<file path="src/rtl/uart_pkg.sv">
// Shared UART definitions: FSM state encodings and frame geometry.
package uart_pkg;

    localparam int unsigned UART_DATA_BITS = 8;
    localparam int unsigned BIT_IDX_W      = $clog2(UART_DATA_BITS);

    localparam logic [1:0] ST_IDLE  = 2'd0;
    localparam logic [1:0] ST_START = 2'd1;
    localparam logic [1:0] ST_DATA  = 2'd2;
    localparam logic [1:0] ST_STOP  = 2'd3;

endpackage : uart_pkg

</file>
<file path="src/rtl/uart_rx_sync.sv">
// Synchroniser for the asynchronous rxd line plus falling-edge detection.
module uart_rx_sync #(
    parameter int unsigned SYNC_STAGES = 2
) (
    input  logic clk,
    input  logic rst,
    input  logic i_rxd,
    output logic o_line,
    output logic o_fall_c
);

    logic [SYNC_STAGES-1:0] r_sync;
    logic                   r_line_d;

    // Shift rxd through the metastability chain; idle level is 1.
    always_ff @(posedge clk or negedge rst) begin
        if (!rst) begin
            r_sync   <= '1;
            r_line_d <= 1'b1;
        end else begin
            r_sync   <= {r_sync[SYNC_STAGES-2:0], i_rxd};
            r_line_d <= r_sync[SYNC_STAGES-1];
        end
    end

    assign o_line   = r_sync[SYNC_STAGES-1];
    assign o_fall_c = ~o_line & r_line_d;

endmodule : uart_rx_sync

</file>
<file path="src/rtl/uart_rx.sv">
// 8N1 UART receiver with valid/ready output, framing-error and overrun pulses.
module uart_rx
    import uart_pkg::*;
#(
    parameter int unsigned CLKS_PER_BIT = 10417,
    parameter int unsigned SYNC_STAGES  = 2
) (
    input  logic                      clk,
    input  logic                      rst,
    input  logic                      rxd,
    output logic [UART_DATA_BITS-1:0] rx_data,
    output logic                      rx_valid,
    input  logic                      rx_ready,
    output logic                      frame_err,
    output logic                      overrun,
    output logic                      busy
);

    localparam int unsigned CNT_W     = $clog2(CLKS_PER_BIT);
    localparam int unsigned HALF_BIT  = CLKS_PER_BIT / 2;
    localparam logic [CNT_W-1:0]     CNT_HALF = CNT_W'(HALF_BIT - 1);
    localparam logic [CNT_W-1:0]     CNT_FULL = CNT_W'(CLKS_PER_BIT - 1);
    localparam logic [BIT_IDX_W-1:0] IDX_LAST = BIT_IDX_W'(UART_DATA_BITS - 1);

    logic w_line;
    logic w_fall_c;

    logic [1:0]                r_state,     w_state;
    logic [CNT_W-1:0]          r_cnt,       w_cnt;
    logic [BIT_IDX_W-1:0]      r_bit_idx,   w_bit_idx;
    logic [UART_DATA_BITS-1:0] r_shift,     w_shift;
    logic [UART_DATA_BITS-1:0] r_data,      w_data;
    logic                      r_valid,     w_valid;
    logic                      r_frame_err, w_frame_err;
    logic                      r_overrun,   w_overrun;
    logic                      r_busy,      w_busy;
    logic                      r_done,      w_done;
    logic                      r_bad_stop,  w_bad_stop;

    uart_rx_sync #(
        .SYNC_STAGES (SYNC_STAGES)
    ) u_sync (
        .clk      (clk),
        .rst      (rst),
        .i_rxd    (rxd),
        .o_line   (w_line),
        .o_fall_c (w_fall_c)
    );

    // State and datapath registers.
    always_ff @(posedge clk or negedge rst) begin
        if (!rst) begin
            r_state     <= ST_IDLE;
            r_cnt       <= '0;
            r_bit_idx   <= '0;
            r_shift     <= '0;
            r_data      <= '0;
            r_valid     <= 1'b0;
            r_frame_err <= 1'b0;
            r_overrun   <= 1'b0;
            r_busy      <= 1'b0;
            r_done      <= 1'b0;
            r_bad_stop  <= 1'b0;
        end else begin
            r_state     <= w_state;
            r_cnt       <= w_cnt;
            r_bit_idx   <= w_bit_idx;
            r_shift     <= w_shift;
            r_data      <= w_data;
            r_valid     <= w_valid;
            r_frame_err <= w_frame_err;
            r_overrun   <= w_overrun;
            r_busy      <= w_busy;
            r_done      <= w_done;
            r_bad_stop  <= w_bad_stop;
        end
    end

    // Next-state logic: bit timing, sampling, shifting and output handshake.
    always_comb begin
        w_state     = r_state;
        w_cnt       = r_cnt;
        w_bit_idx   = r_bit_idx;
        w_shift     = r_shift;
        w_data      = r_data;
        w_valid     = r_valid;
        w_frame_err = 1'b0;
        w_overrun   = 1'b0;
        w_done      = 1'b0;
        w_bad_stop  = 1'b0;

        // Consumer acceptance; a byte completing now overrides the clear below.
        if (r_valid && rx_ready) begin
            w_valid = 1'b0;
        end

        // Effects of the previous cycle's stop sample.
        if (r_done) begin
            if (!r_valid || rx_ready) begin
                w_data  = r_shift;
                w_valid = 1'b1;
            end else begin
                w_overrun = 1'b1;
            end
        end
        if (r_bad_stop) begin
            w_frame_err = 1'b1;
        end

        case (r_state)
            ST_IDLE: begin
                if (w_fall_c) begin
                    w_state = ST_START;
                    w_cnt   = '0;
                end
            end
            ST_START: begin
                if (r_cnt == CNT_HALF) begin
                    w_cnt = '0;
                    if (!w_line) begin
                        w_state   = ST_DATA;
                        w_bit_idx = '0;
                    end else begin
                        w_state = ST_IDLE;
                    end
                end else begin
                    w_cnt = r_cnt + CNT_W'(1);
                end
            end
            ST_DATA: begin
                if (r_cnt == CNT_FULL) begin
                    w_cnt              = '0;
                    w_shift[r_bit_idx] = w_line;
                    if (r_bit_idx == IDX_LAST) begin
                        w_state = ST_STOP;
                    end else begin
                        w_bit_idx = r_bit_idx + BIT_IDX_W'(1);
                    end
                end else begin
                    w_cnt = r_cnt + CNT_W'(1);
                end
            end
            default: begin
                if (r_cnt == CNT_FULL) begin
                    w_cnt      = '0;
                    w_state    = ST_IDLE;
                    w_done     = w_line;
                    w_bad_stop = ~w_line;
                end else begin
                    w_cnt = r_cnt + CNT_W'(1);
                end
            end
        endcase

        w_busy = (w_state != ST_IDLE);
    end

    assign rx_data   = r_data;
    assign rx_valid  = r_valid;
    assign frame_err = r_frame_err;
    assign overrun   = r_overrun;
    assign busy      = r_busy;

endmodule : uart_rx

</file>
<file path="config.mk">
export PLATFORM = asap7
export DESIGN_NAME = uart_rx
export DESIGN_NICKNAME = d
export VERILOG_FILES = /design/src/rtl/uart_pkg.sv /design/src/rtl/uart_rx_sync.sv /design/src/rtl/uart_rx.sv
export SDC_FILE = /design/constraint.sdc
export NUM_CORES = 1
export LEC_CHECK = 0
export BUFFER_PORTS_ARGS = -buffer_cell BUFx2_ASAP7_75t_R
export CORE_MARGIN = 1
export CORE_UTILIZATION = 44
export CORNER = WC
export CTS_BUF_LIST = BUFx4_ASAP7_75t_R
export DETAILED_ROUTE_END_ITERATION = 6
export HOLD_SLACK_MARGIN = 10.0
export SLEW_MARGIN = 15
export SYNTH_ARGS = -nofsm -noshare
export SYNTH_HDL_FRONTEND = slang
export SYNTH_SLANG_ARGS = --single-unit
</file>
<file path="constraint.sdc">
# times in ps, capacitances in fF
create_clock -name clk -period 977 [get_ports clk]
set_input_delay 97.7 -clock clk [delete_from_list [all_inputs] [get_ports clk]]
set_output_delay 97.7 -clock clk [all_outputs]
set_load 3 [all_outputs]
</file>
== Yosys cells after proc, flatten, opt, wreduce, memory -nomap -nowiden ==
Index checks and enable logic that the tools add are counted.

* Output and inout bits: 12
* Bits in registers: 44
* Word-level logic and storage cells: 69

* Eq/ne operators: 10
* Add/subtract/negate cells: 2
* Reduce and logical (&&, ||, !) cells: 11
* Bitwise logic cells: 2
* Magnitude comparators: 2
* Multiplexer cells: 29

{| class="wikitable"
|+ Operator list
! operator !! number
|-
| 14-bit 2-to-1 mux || 3
|-
| 14-bit one-hot mux with 2 select lines || 1
|-
| 14-bit by 1-bit adder with 14-bit output (second input constant) || 1
|-
| 14-bit by 13-bit equality test with 1-bit output (second input constant) || 1
|-
| 14-bit equality test (second input constant) || 1
|-
| 2-bit 2-to-1 mux || 6
|-
| 3-bit 2-to-1 mux || 4
|-
| 1-bit 2-to-1 mux || 11
|-
| 8-bit bitwise mux || 1
|-
| 2-bit inequality test (second input constant) || 4
|-
| 2-bit one-hot mux with 3 select lines || 1
|-
| 3-bit one-hot mux with 2 select lines || 1
|-
| 5-bit AND reduction || 1
|-
| 3-bit by 4-bit < comparator with 1-bit output (second input constant) || 1
|-
| 2-bit AND reduction || 2
|-
| 2-bit nonzero test || 2
|-
| 3-bit by 1-bit adder with 3-bit output (second input constant) || 1
|-
| 1-bit demux with 3-bit select || 1
|-
| 3-bit equality test (second input constant) || 1
|-
| 3-bit by 1-bit greater-or-equal comparator with 1-bit output (second input constant) || 1
|-
| 3-bit OR reduction || 1
|-
| 2-bit by 1-bit equality test with 1-bit output (second input constant) || 1
|-
| 2-bit equality test (second input constant) || 1
|-
| 1-bit logical AND || 2
|-
| 6 further kinds || 6
|}

== Longest topological paths before layout ==
Gate-level depths: netlist of the first run.

* Depth after elaboration: 5
* Mapped depth: 8

== Cells and area by module ==
A second synthesis of the first run with hierarchy kept.

* Cells, all modules: 209
* Area, all modules: 32.003 µm²

{| class="wikitable"
|+ By module, submodules not included
! module !! instances !! cells each !! area an instance (µm²)
|-
| uart_rx || 1 || 202 || 30.545
|-
| uart_rx_sync || 1 || 7 || 1.458
|}

== Worst setup path after synthesis of the first run ==
Ideal clock, no wire load.

* Kind: reg2reg
* From: register r_cnt[0]
* To: register r_cnt[11]
* Cell stages (with the launch flop): 8
* Slack: 535.1 ps
* Data required time: 944.5 ps
* Arrival time: 409.4 ps
* Path through: DFFASRHQNx1 -> OR3x1 -> BUFx6f -> OR3x1 -> OR3x1 -> OAI21x1 -> OA211x2 -> BUFx6f

* Word-level cells in the longest chain between the ends: 3

{| class="wikitable"
|+ RTL lines
! what !! line !! source
|-
| start, declared || uart_rx.sv:29 || <nowiki>logic [CNT_W-1:0] r_cnt, w_cnt;</nowiki>
|-
| start signal, assigned || uart_rx.sv:66 || <nowiki>r_cnt <= w_cnt;</nowiki>
|-
| 14-bit by 1-bit adder with 14-bit output, or another cell as far along || uart_rx.sv:127, uart_rx.sv:140, uart_rx.sv:150 ||
|-
| 14-bit 2-to-1 mux (on tied branches) || uart_rx.sv:131, uart_rx.sv:144, uart_rx.sv:118 ||
|-
| 14-bit one-hot mux with 2 select lines * || uart_rx.sv:110 || <nowiki>case (r_state)</nowiki>
|}

Every way passes the cells marked *; elsewhere a longest branch is shown, timed or not.
A chain may end at the register's enable or synchronous reset.

== Worst setup path after layout of the first run ==
* From: register r_cnt[0]
* To: register r_cnt[10]

The elaborated chain is that of the path after synthesis.

==> results of run 1 <==
[power groups by stage]
| stage | logic [µW] | registers (µW) | clock network (µW) |
|---|---|---|---|
| 2_1_floorplan | 21.2 | 35.9 | 0 |
| 3_3_place_gp | 17.2 | 38.1 | 0 |
| 3_5_place_dp | 17.1 | 38.2 | 0 |
| 4_1_cts | 17.2 | 37.4 | 21.7 |
| 5_1_grt | 18.2 | 37.8 | 22.8 |
| 6_report | 17.2 | 37.4 | 21.1 |
[area by class of cell]
cell class | count | area, µm² | share of cell area (%)
Sequential cell | 44 | 16.7 | 43.6
Multi-Input combinational cell | 132 | 14.3 | 37.4
Tie cell | 44 | 1.92 | 5.03
Tap cell | 64 | 1.87 | 4.88
Inverter | 35 | 1.56 | 4.08
Timing Repair Buffer | 17 | 1.24 | 3.24
Clock buffer | 5 | 0.510 | 1.33
Clock inverter | 2 | 0.146 | 0.381
[what timing repair did]
action	4_1_cts	5_1_grt
hold buffers	0	1
setup buffers	0	0
endpoints found under the setup margin	0	0
hold endpoints to repair	0	1
[layer usage]
layer	part of all wire, %	vias up	wire, µm	global-route usage (%)
M5	3.1	0	16	1.88
M6	0	0	0	0
M4	5.2	15	27	1.88
M3	53	68	276	12.9
M1	-	831	-	-
M2	38	1176	198	12.0
M7	0	-	0	0
[placed cells by master (no fill, tap or decap), types with 3 or more instances in the layout]
cell type / Yosys / final
AND5x1: 4 / 4
OA211x2: 4 / 4
DFFASRHQNx1: 44 / 44
AOI21x1: 4 / 4
OR4x1: 6 / 6
OA21x2: 16 / 16
OR3x1: 13 / 13
AND4x1: 10 / 10
TIEHIx1: 1 / 44
AND2x2: 10 / 10
OAI21x1: 8 / 8
BUFx2: 4 / 17
INVx1: 34 / 34
NAND2x1: 13 / 13
INVx3: 1 / 3
NOR2x1: 6 / 6
AND3x1: 11 / 11
BUFx4: 0 / 5
[worst max-delay path: cells and delay by family, from the launching register on]
kind / cells / cell delay (ps)
AOI/OAI and AO/OA: 2 / 129
DFF: 1 / 121
and+or+nand+nor: 3 / 229
[metrics by stage]
step / std cells / instance area, µm² / total power, µW
finish: 343 / 38.2 / 75.6
global route: 343 / 38.2 / 78.8
CTS: 342 / 38.2 / 76.3
detailed placement: 335 / 37.5 / 55.4
global placement: 335 / 37.5 / 55.3
floorplan: 270 / 36.2 / 57.1
[state kept, by name, summed over array words and instances (netlist names), 2 cells and up]
| signal | cells |
|---|---|
| r_shift | 8 |
| u_sync.r_sync | 2 |
| rx_data | 8 |
| r_cnt | 14 |
| r_state | 2 |
| r_bit_idx | 3 |
[cell families (layout without fill, tap and decap cells)]
logic type      after synthesis  in the layout  synth area share [%]
simple gates                 89             89                  25.9
buf+inv                      50             59                  9.49
flops                        44             44                  48.7
compound gates               40             40                  14.4
xor+xnor                      3              3                  1.40
other cells                   1             44                 0.128
[worst min path at each step]
stage                      from                to  depth (start not counted)
2_1_floorplan               rst   u_sync.r_line_d                          0
3_3_place_gp         r_bad_stop         frame_err                          1
3_5_place_dp   u_sync.r_sync[0]  u_sync.r_sync[1]                          1
4_1_cts                     rxd  u_sync.r_sync[0]                          1
5_1_grt                rx_ready          rx_valid                          2
6_report               rx_ready          rx_valid                          2
==> reports/summary.txt, run 1 <==
core footprint: 75.6 µm²
filler instances: 405
GR Util All Layers: 5.91%
WP data arrival: 564 ps
peak supply drop: 0.618 mV
Routed WL per cell: 1.51 µm
P_sw: 26.7 µW
Final setup violation count: 0
relative slew slack: 44.9%
end point of the critical path: r_cnt[10]
CP Data Required Time: 1052 ps
clock skew: 5.28 ps
P&R area growth vs syn: 11.5%
Seq pwr share: 49.4%
via count: 2090
P_leak: 0.358 µW
crit-path cells: OR3x1 -> OR2x2 -> OA31x2 -> OR3x1 -> OA211x2
largest net degree at the start of global routing: 24
CP Launch Point: r_cnt[0]
reg2reg path depth: 5
clk slew on worst S/H paths: 38 ps
CTS resizes: 0
Clock Power Share: 27.9%
Cell variety after synth: 37
Maximum Capacitance Violations: 0
CP endpoint kind: register
total negative slack: 0 ps
Bufs on Longest Clock Path: 2
DRC: 0
ranking of synthesized cells by area: DFFASRHQNx1 49%, OA21x2 4.8%, INVx1 4.3%
Clock Sinks: 44
Critical Path Max Stage Delay: 121 ps
Synth async-reset ratio: 100%
GRT overflow: 0
Reg2Reg Launch Point: r_cnt[0]
Final Cycle Share: 50.1%
HP Class: primary input to register
n_diodes: 0
RSZ-0062 raised after global routing: false
terminus of the critical flop-to-flop path: r_cnt[10]
ys flop type: DFFASRHQNx1
Slew @ Worst Pin: 176 ps
most frequent cell after synthesis: DFFASRHQNx1
IO Pins: 16
CP max FO: 14
critical path type: register to register
Commonest cells post-synth: 44 x DFFASRHQNx1, 34 x INVx1, 16 x OA21x2, 13 x NAND2x1, 13 x OR3x1
Synth area leader: DFFASRHQNx1
endpoints failing hold: 0
Initial Util: 45.4%
Comb pwr share: 22.7%
FP Rows: 32
post-synth top area share: 48.7%
syn avg cell area: 0.151 µm²
pwr/cell area: 1980 nW/µm²
die area: 117 µm²
Slew Limit Fails: 0
vias per cell: 6.09
Iter 0 DRT Violations: 59
clock root cell: BUFx4
cts bufs inserted: 5
Post-Syn Area: 34.3 µm²
synth warn: 1
port bufs: 15
CTS tree: done
drt pass-1 iters: 3
DPL Wire Length: 386 µm
die height: 10.8 µm
Core Util, Final: 50.6%
Internal Pwr Total: 48.6 µW
CP most frequent cell: OR3x1
DIE WIDTH: 10.8 µm
vias in the first global route: 1956
r2r setup slk: 488 ps
CP startpoint kind: register
worst skew pair latency: 81 ps
Final min period: 489 ps
cell count after synthesis: 227
Net count, final: 283
post-synthesis register bit count: 44
Sw Share: 35.2%
Final GP Congestion: 0.526
PnR worst setup slack: 488 ps
Fmax achieved: 2040 MHz
H-tree depth: 2
DP Worst Slack: 493 ps
slowest cell on the critical path: DFFASRHQNx1
first-pass GRT wire length: 875 µm
outcome: finished, final reports clean
antenna-violating nets left: 0
WL final: 518 µm
register area share after synthesis: 48.7%
share of cells above drive strength 1: 25.8%
hold_ws: 28.1 ps
(Power assumes the default switching activity.)
==> inputs of run 2 (changes only) <==
ABC_AREA = 1   (was not set)
clock period = 480 ps   (was 977 ps; I/O delays follow)
==> reports/summary.txt, run 2 <==
FP Rows: 34
Critical Path Max Stage Delay: 139 ps
share of cells above drive strength 1: 20.4%
slowest cell on the critical path: DFFASRHQNx1
Routed WL per cell: 1.47 µm
clock root cell: BUFx4
RSZ-0062 raised after global routing: false
Maximum Capacitance Violations: 0
WP data arrival: 495 ps
CP Data Required Time: 534 ps
critical path type: register to register
port bufs: 15
DIE WIDTH: 11.4 µm
commonest non-fill, non-tap cell in the layout: INVx1
register area share after synthesis: 42.7%
cell count after synthesis: 285
crit-path cells: NOR3x2 -> NAND3x1 -> NOR3x1 -> AND2x2 -> OAI21x1
syn avg cell area: 0.137 µm²
total negative slack: 0 ps
Reg2Reg Launch Point: r_cnt[0]
via count: 2438
HP Class: primary input to register
outcome: finished, final reports clean
DRC: 0
CTS tree: done
Final min period: 442 ps
worst hold path depth: 4
relative slew slack: 25.4%
Bufs on Longest Clock Path: 2
Commonest cells post-synth: 48 x INVx1, 44 x DFFASRHQNx1, 36 x NOR2x1, 30 x NAND2x1
Fmax achieved: 2260 MHz
GRT overflow: 0
most frequent cell after synthesis: INVx1
Final setup violation count: 0
clk slew on worst S/H paths: 38 ps
antenna-violating nets left: 0
first-pass GRT wire length: 1090 µm
Initial Util: 45.5%
Net count, final: 360
die height: 11.4 µm
reg2reg path depth: 5
Post-DP Area: 43.8 µm²
P&R area growth vs syn: 15.2%
DPL Wire Length: 491 µm
GR Util All Layers: 6.25%
Largest Register: r_cnt
Clock Sinks: 44
WL final: 626 µm
CP startpoint kind: register
commonest non-fill, non-tap cells in the layout: 48 x INVx1, 44 x DFFASRHQNx1, 44 x TIEHIx1
clock skew: 5.93 ps
Slew Limit Fails: 0
Iter 0 DRT Violations: 41
CP max FO: 7
n_diodes: 0
vias in the first global route: 2311
Hold Path End: overrun
drt pass-1 iters: 2
Final Cycle Share: 92.0%
Slew @ Worst Pin: 239 ps
worst skew pair latency: 82 ps
largest net degree at the start of global routing: 35
max reg flops: 14
cts bufs inserted: 5
peak supply drop: 1.39 mV
ranking of synthesized cells by area: DFFASRHQNx1 43%, NOR2x1 8.1%, NAND2x1 6.7%
CP endpoint kind: register
CP Launch Point: r_cnt[0]
HP Start: rx_ready
pwr/cell area: 3690 nW/µm²
synth warn: 1
core footprint: 85.8 µm²
Synth area leader: DFFASRHQNx1
terminus of the critical flop-to-flop path: r_cnt[10]
endpoints failing hold: 0
ys flop type: DFFASRHQNx1
Post-Syn Area: 39.0 µm²
Cell variety after synth: 30
Synth async-reset ratio: 100%
IO Pins: 16
Final GP Congestion: 0.557
vias per cell: 5.74
Final Cell Area: 45.0 µm²
post-synthesis register bit count: 44
post-synth top area share: 42.7%
P_leak: 0.451 µW
die area: 130 µm²
r2r setup slk: 38 ps
H-tree depth: 2
CTS resizes: 0
run 2: cell count changes in the layout (fill, tap and decap cells not counted), sizes merged, moves of 5 or more:
cell / delta
BUF: +13
AND5: -5
XOR2: +5
INV: +18
OA21: -9
NOR2: +31
AO21: +18
OR3: -12
NOR3: +7
NAND2: +19
OAI21: +11
NAND3: +7
AND4: -5
OR4: -7
run 2: worst max path at each step:
stage                      to  slack [ps]  depth (start not counted)
floorplan            r_cnt[8]          68                          8
global placement    r_cnt[10]          48                          5
detailed placement   r_cnt[8]          44                          8
CTS                 r_cnt[10]          39                          5
global route        r_cnt[10]          22                          5
finish              r_cnt[10]          38                          5
run 2: layout make-up:
| type | instances | area [µm²] |
|---|---|---|
| clock buffer | 6 | 0.612 |
| inverter | 53 | 2.39 |
| tie | 44 | 1.92 |
| multi-input combinational | 179 | 19.1 |
| sequential | 44 | 16.7 |
| timing repair buffer | 29 | 2.11 |
| tap | 68 | 1.98 |
| clock inverter | 2 | 0.131 |
| fill | 487 | 40.8 |
run 2: metrics by stage:
step                total power, µW  utilization [%]  hold slack, ps  setup slack [ps]  cells
floorplan                       116                -            5.16              68.1    328
global placement                121             51.1            54.9              48.0    412
detailed placement              122             51.1            55.0              43.9    412
CTS                             167             52.3            13.2              39.3    424
global route                    173             52.4            15.7              22.4    425
finish                          166             52.4            16.4              38.2    425
run 2: timing repair:
action / CTS / global route
hold endpoints to repair: 5 / 1
setup buffers: 0 / 0
hold buffers: 4 / 1
run 2: critical path, delay by kind of cell (launching register included):
kind	cells	cell delay [ps]
AO/OA/AOI/OAI	1	18
flip-flops	1	139
AND/OR/NAND/NOR	4	255
run 2: power by group:
part	total (µW)	switching [µW]	internal [µW]
logic	44.6	25.6	18.7
registers	75.6	10.5	65.0
clock network	45.6	26.8	18.8
total	166	62.9	102
run 2: cell families after synthesis:
| logic type | Yosys count | share of synthesized area [%] |
|---|---|---|
| compound gates | 56 | 15.2 |
| xor+xnor | 8 | 3.29 |
| buf+inv | 61 | 8.18 |
| flops | 44 | 42.7 |
| other cells | 1 | 0.112 |
| simple gates | 115 | 30.4 |
run 2: layer usage:
metal  vias up  wire [µm]  track usage, %
M6           0          0               0
M3          82        292            11.8
M2        1357        282            15.9
M4          10         42            1.74
M7           -          0               0
M5           0          8            1.18
M1         989          -               -
==> inputs of run 3 (changes only) <==
clock period = 535 ps   (was 480 ps; I/O delays follow)
==> reports/summary.txt, run 3 (synthesis results as in run 2) <==
via count: 2453
HP Class: primary input to register
clock skew: 5.40 ps
Core Util, Final: 52.0%
pwr/cell area: 3340 nW/µm²
DIE WIDTH: 11.4 µm
commonest non-fill, non-tap cells in the layout: 48 x INVx1, 44 x DFFASRHQNx1, 44 x TIEHIx1
drt pass-1 iters: 3
Final min period: 442 ps
CP Data Required Time: 586 ps
Initial Util: 45.5%
P&R area growth vs syn: 14.2%
DRC: 0
max reg flops: 14
peak supply drop: 1.18 mV
CTS resizes: 0
Final GP Congestion: 0.531
Fmax achieved: 2260 MHz
Final Cycle Share: 82.6%
H-tree depth: 2
die area: 130 µm²
vias per cell: 5.84
largest net degree at the start of global routing: 33
Largest Register: r_cnt
wire length on M2: 293 µm
CP startpoint kind: register
Reg2Reg Launch Point: r_cnt[9]
DPL Wire Length: 506 µm
Clock Sinks: 44
P_leak: 0.443 µW
WP data arrival: 493 ps
cts bufs inserted: 5
Iter 0 DRT Violations: 57
GR Util All Layers: 6.24%
Post-DP Area: 43.6 µm²
clock root cell: BUFx4
Slew Limit Fails: 0
first-pass GRT wire length: 1080 µm
CTS tree: done
Bufs on Longest Clock Path: 2
Maximum Capacitance Violations: 0
antenna-violating nets left: 0
critical path type: register to register
Net count, final: 355
HP Start: rxd
FP Rows: 34
M4 WL: 29 µm
n_diodes: 0
CP Launch Point: r_cnt[9]
port bufs: 15
core footprint: 85.8 µm²
Final setup violation count: 0
share of cells above drive strength 1: 19.3%
Routed WL per cell: 1.52 µm
vias in the first global route: 2255
Slew @ Worst Pin: 221 ps
Final Cell Area: 44.6 µm²
final non-filler cell total: 420
CP max FO: 6
GRT overflow: 0
total negative slack: 0 ps
relative slew slack: 31.1%
dpl cells: 408
outcome: finished, final reports clean
wire length on M3: 306 µm
die height: 11.4 µm
Setup Fix Bufs, Post-CTS: 0
WL final: 639 µm
endpoints failing hold: 0
CP endpoint kind: register
RSZ-0062 raised after global routing: false
clk slew on worst S/H paths: 40 ps
IO Pins: 16
commonest non-fill, non-tap cell in the layout: INVx1
worst skew pair latency: 83 ps
[run 3: changes by cell type in the layout (fill, tap and decap cells not counted)]
cell,change
BUFx2,-5
BUFx4,-1
INVx2,-1
INVx3,+2
[run 3: critical path, cell delays in order (launching register included)]
cell and delay (ps):
DFFASRHQNx1 136, NAND2x2 43, INVx2 21, NAND2x1 24
OR2x2 37, OAI21x1 34, NAND2x2 51, INVx2 37
OAI22x1 26
[run 3: cell type report]
type                       count  area (µm²)
clock buffer                   5       0.510
clock inverter                 3       0.219
fill                         501        41.2
inverter                      53        2.39
multi-input combinational    179        19.1
sequential                    44        16.7
tap                           68        1.98
tie                           44        1.92
timing repair buffer          24        1.75
[run 3: routing by layer]
metal	part of all wire, %	GRT usage (%)
M2	46	15.5
M3	48	12.1
M4	4.5	1.56
M5	1.4	1.37
M6	0	0
M7	0	0
[run 3: final timing paths]
path / to / slack [ps] / depth (start not counted)
max: r_cnt[6] / 93 / 8
min: u_sync.r_sync[0] / 18 / 3
max reg2reg: r_cnt[6] / 93 / 8
min reg2reg: frame_err / 63 / 1
max in group asynchronous: r_cnt[6] / 360 / 3
min in group asynchronous: r_state[0] / 25 / 2
[run 3: metrics by stage]
stage | setup slack [ps] | hold WS [ps] | power [µW]
after global routing | 71.5 | 13.2 | 155
after CTS | 93.1 | 16.4 | 150
after global placement | 102 | 60.4 | 109
after detailed placement | 98.1 | 60.9 | 109
final | 92.9 | 17.6 | 149
after floorplan | 123 | 10.7 | 104
[run 3: timing repair]
| action | 4_1_cts | 5_1_grt |
|---|---|---|
| endpoints found under the setup margin | 0 | 0 |
| hold buffers | 4 | 0 |
| hold endpoints to repair | 12 | 0 |
[run 3: power by group]
part | total, µW | switching, µW | internal [µW]
combinational | 40.1 | 23.2 | 16.5
clock | 40.9 | 25.7 | 15.1
sequential | 67.8 | 9.40 | 58.3
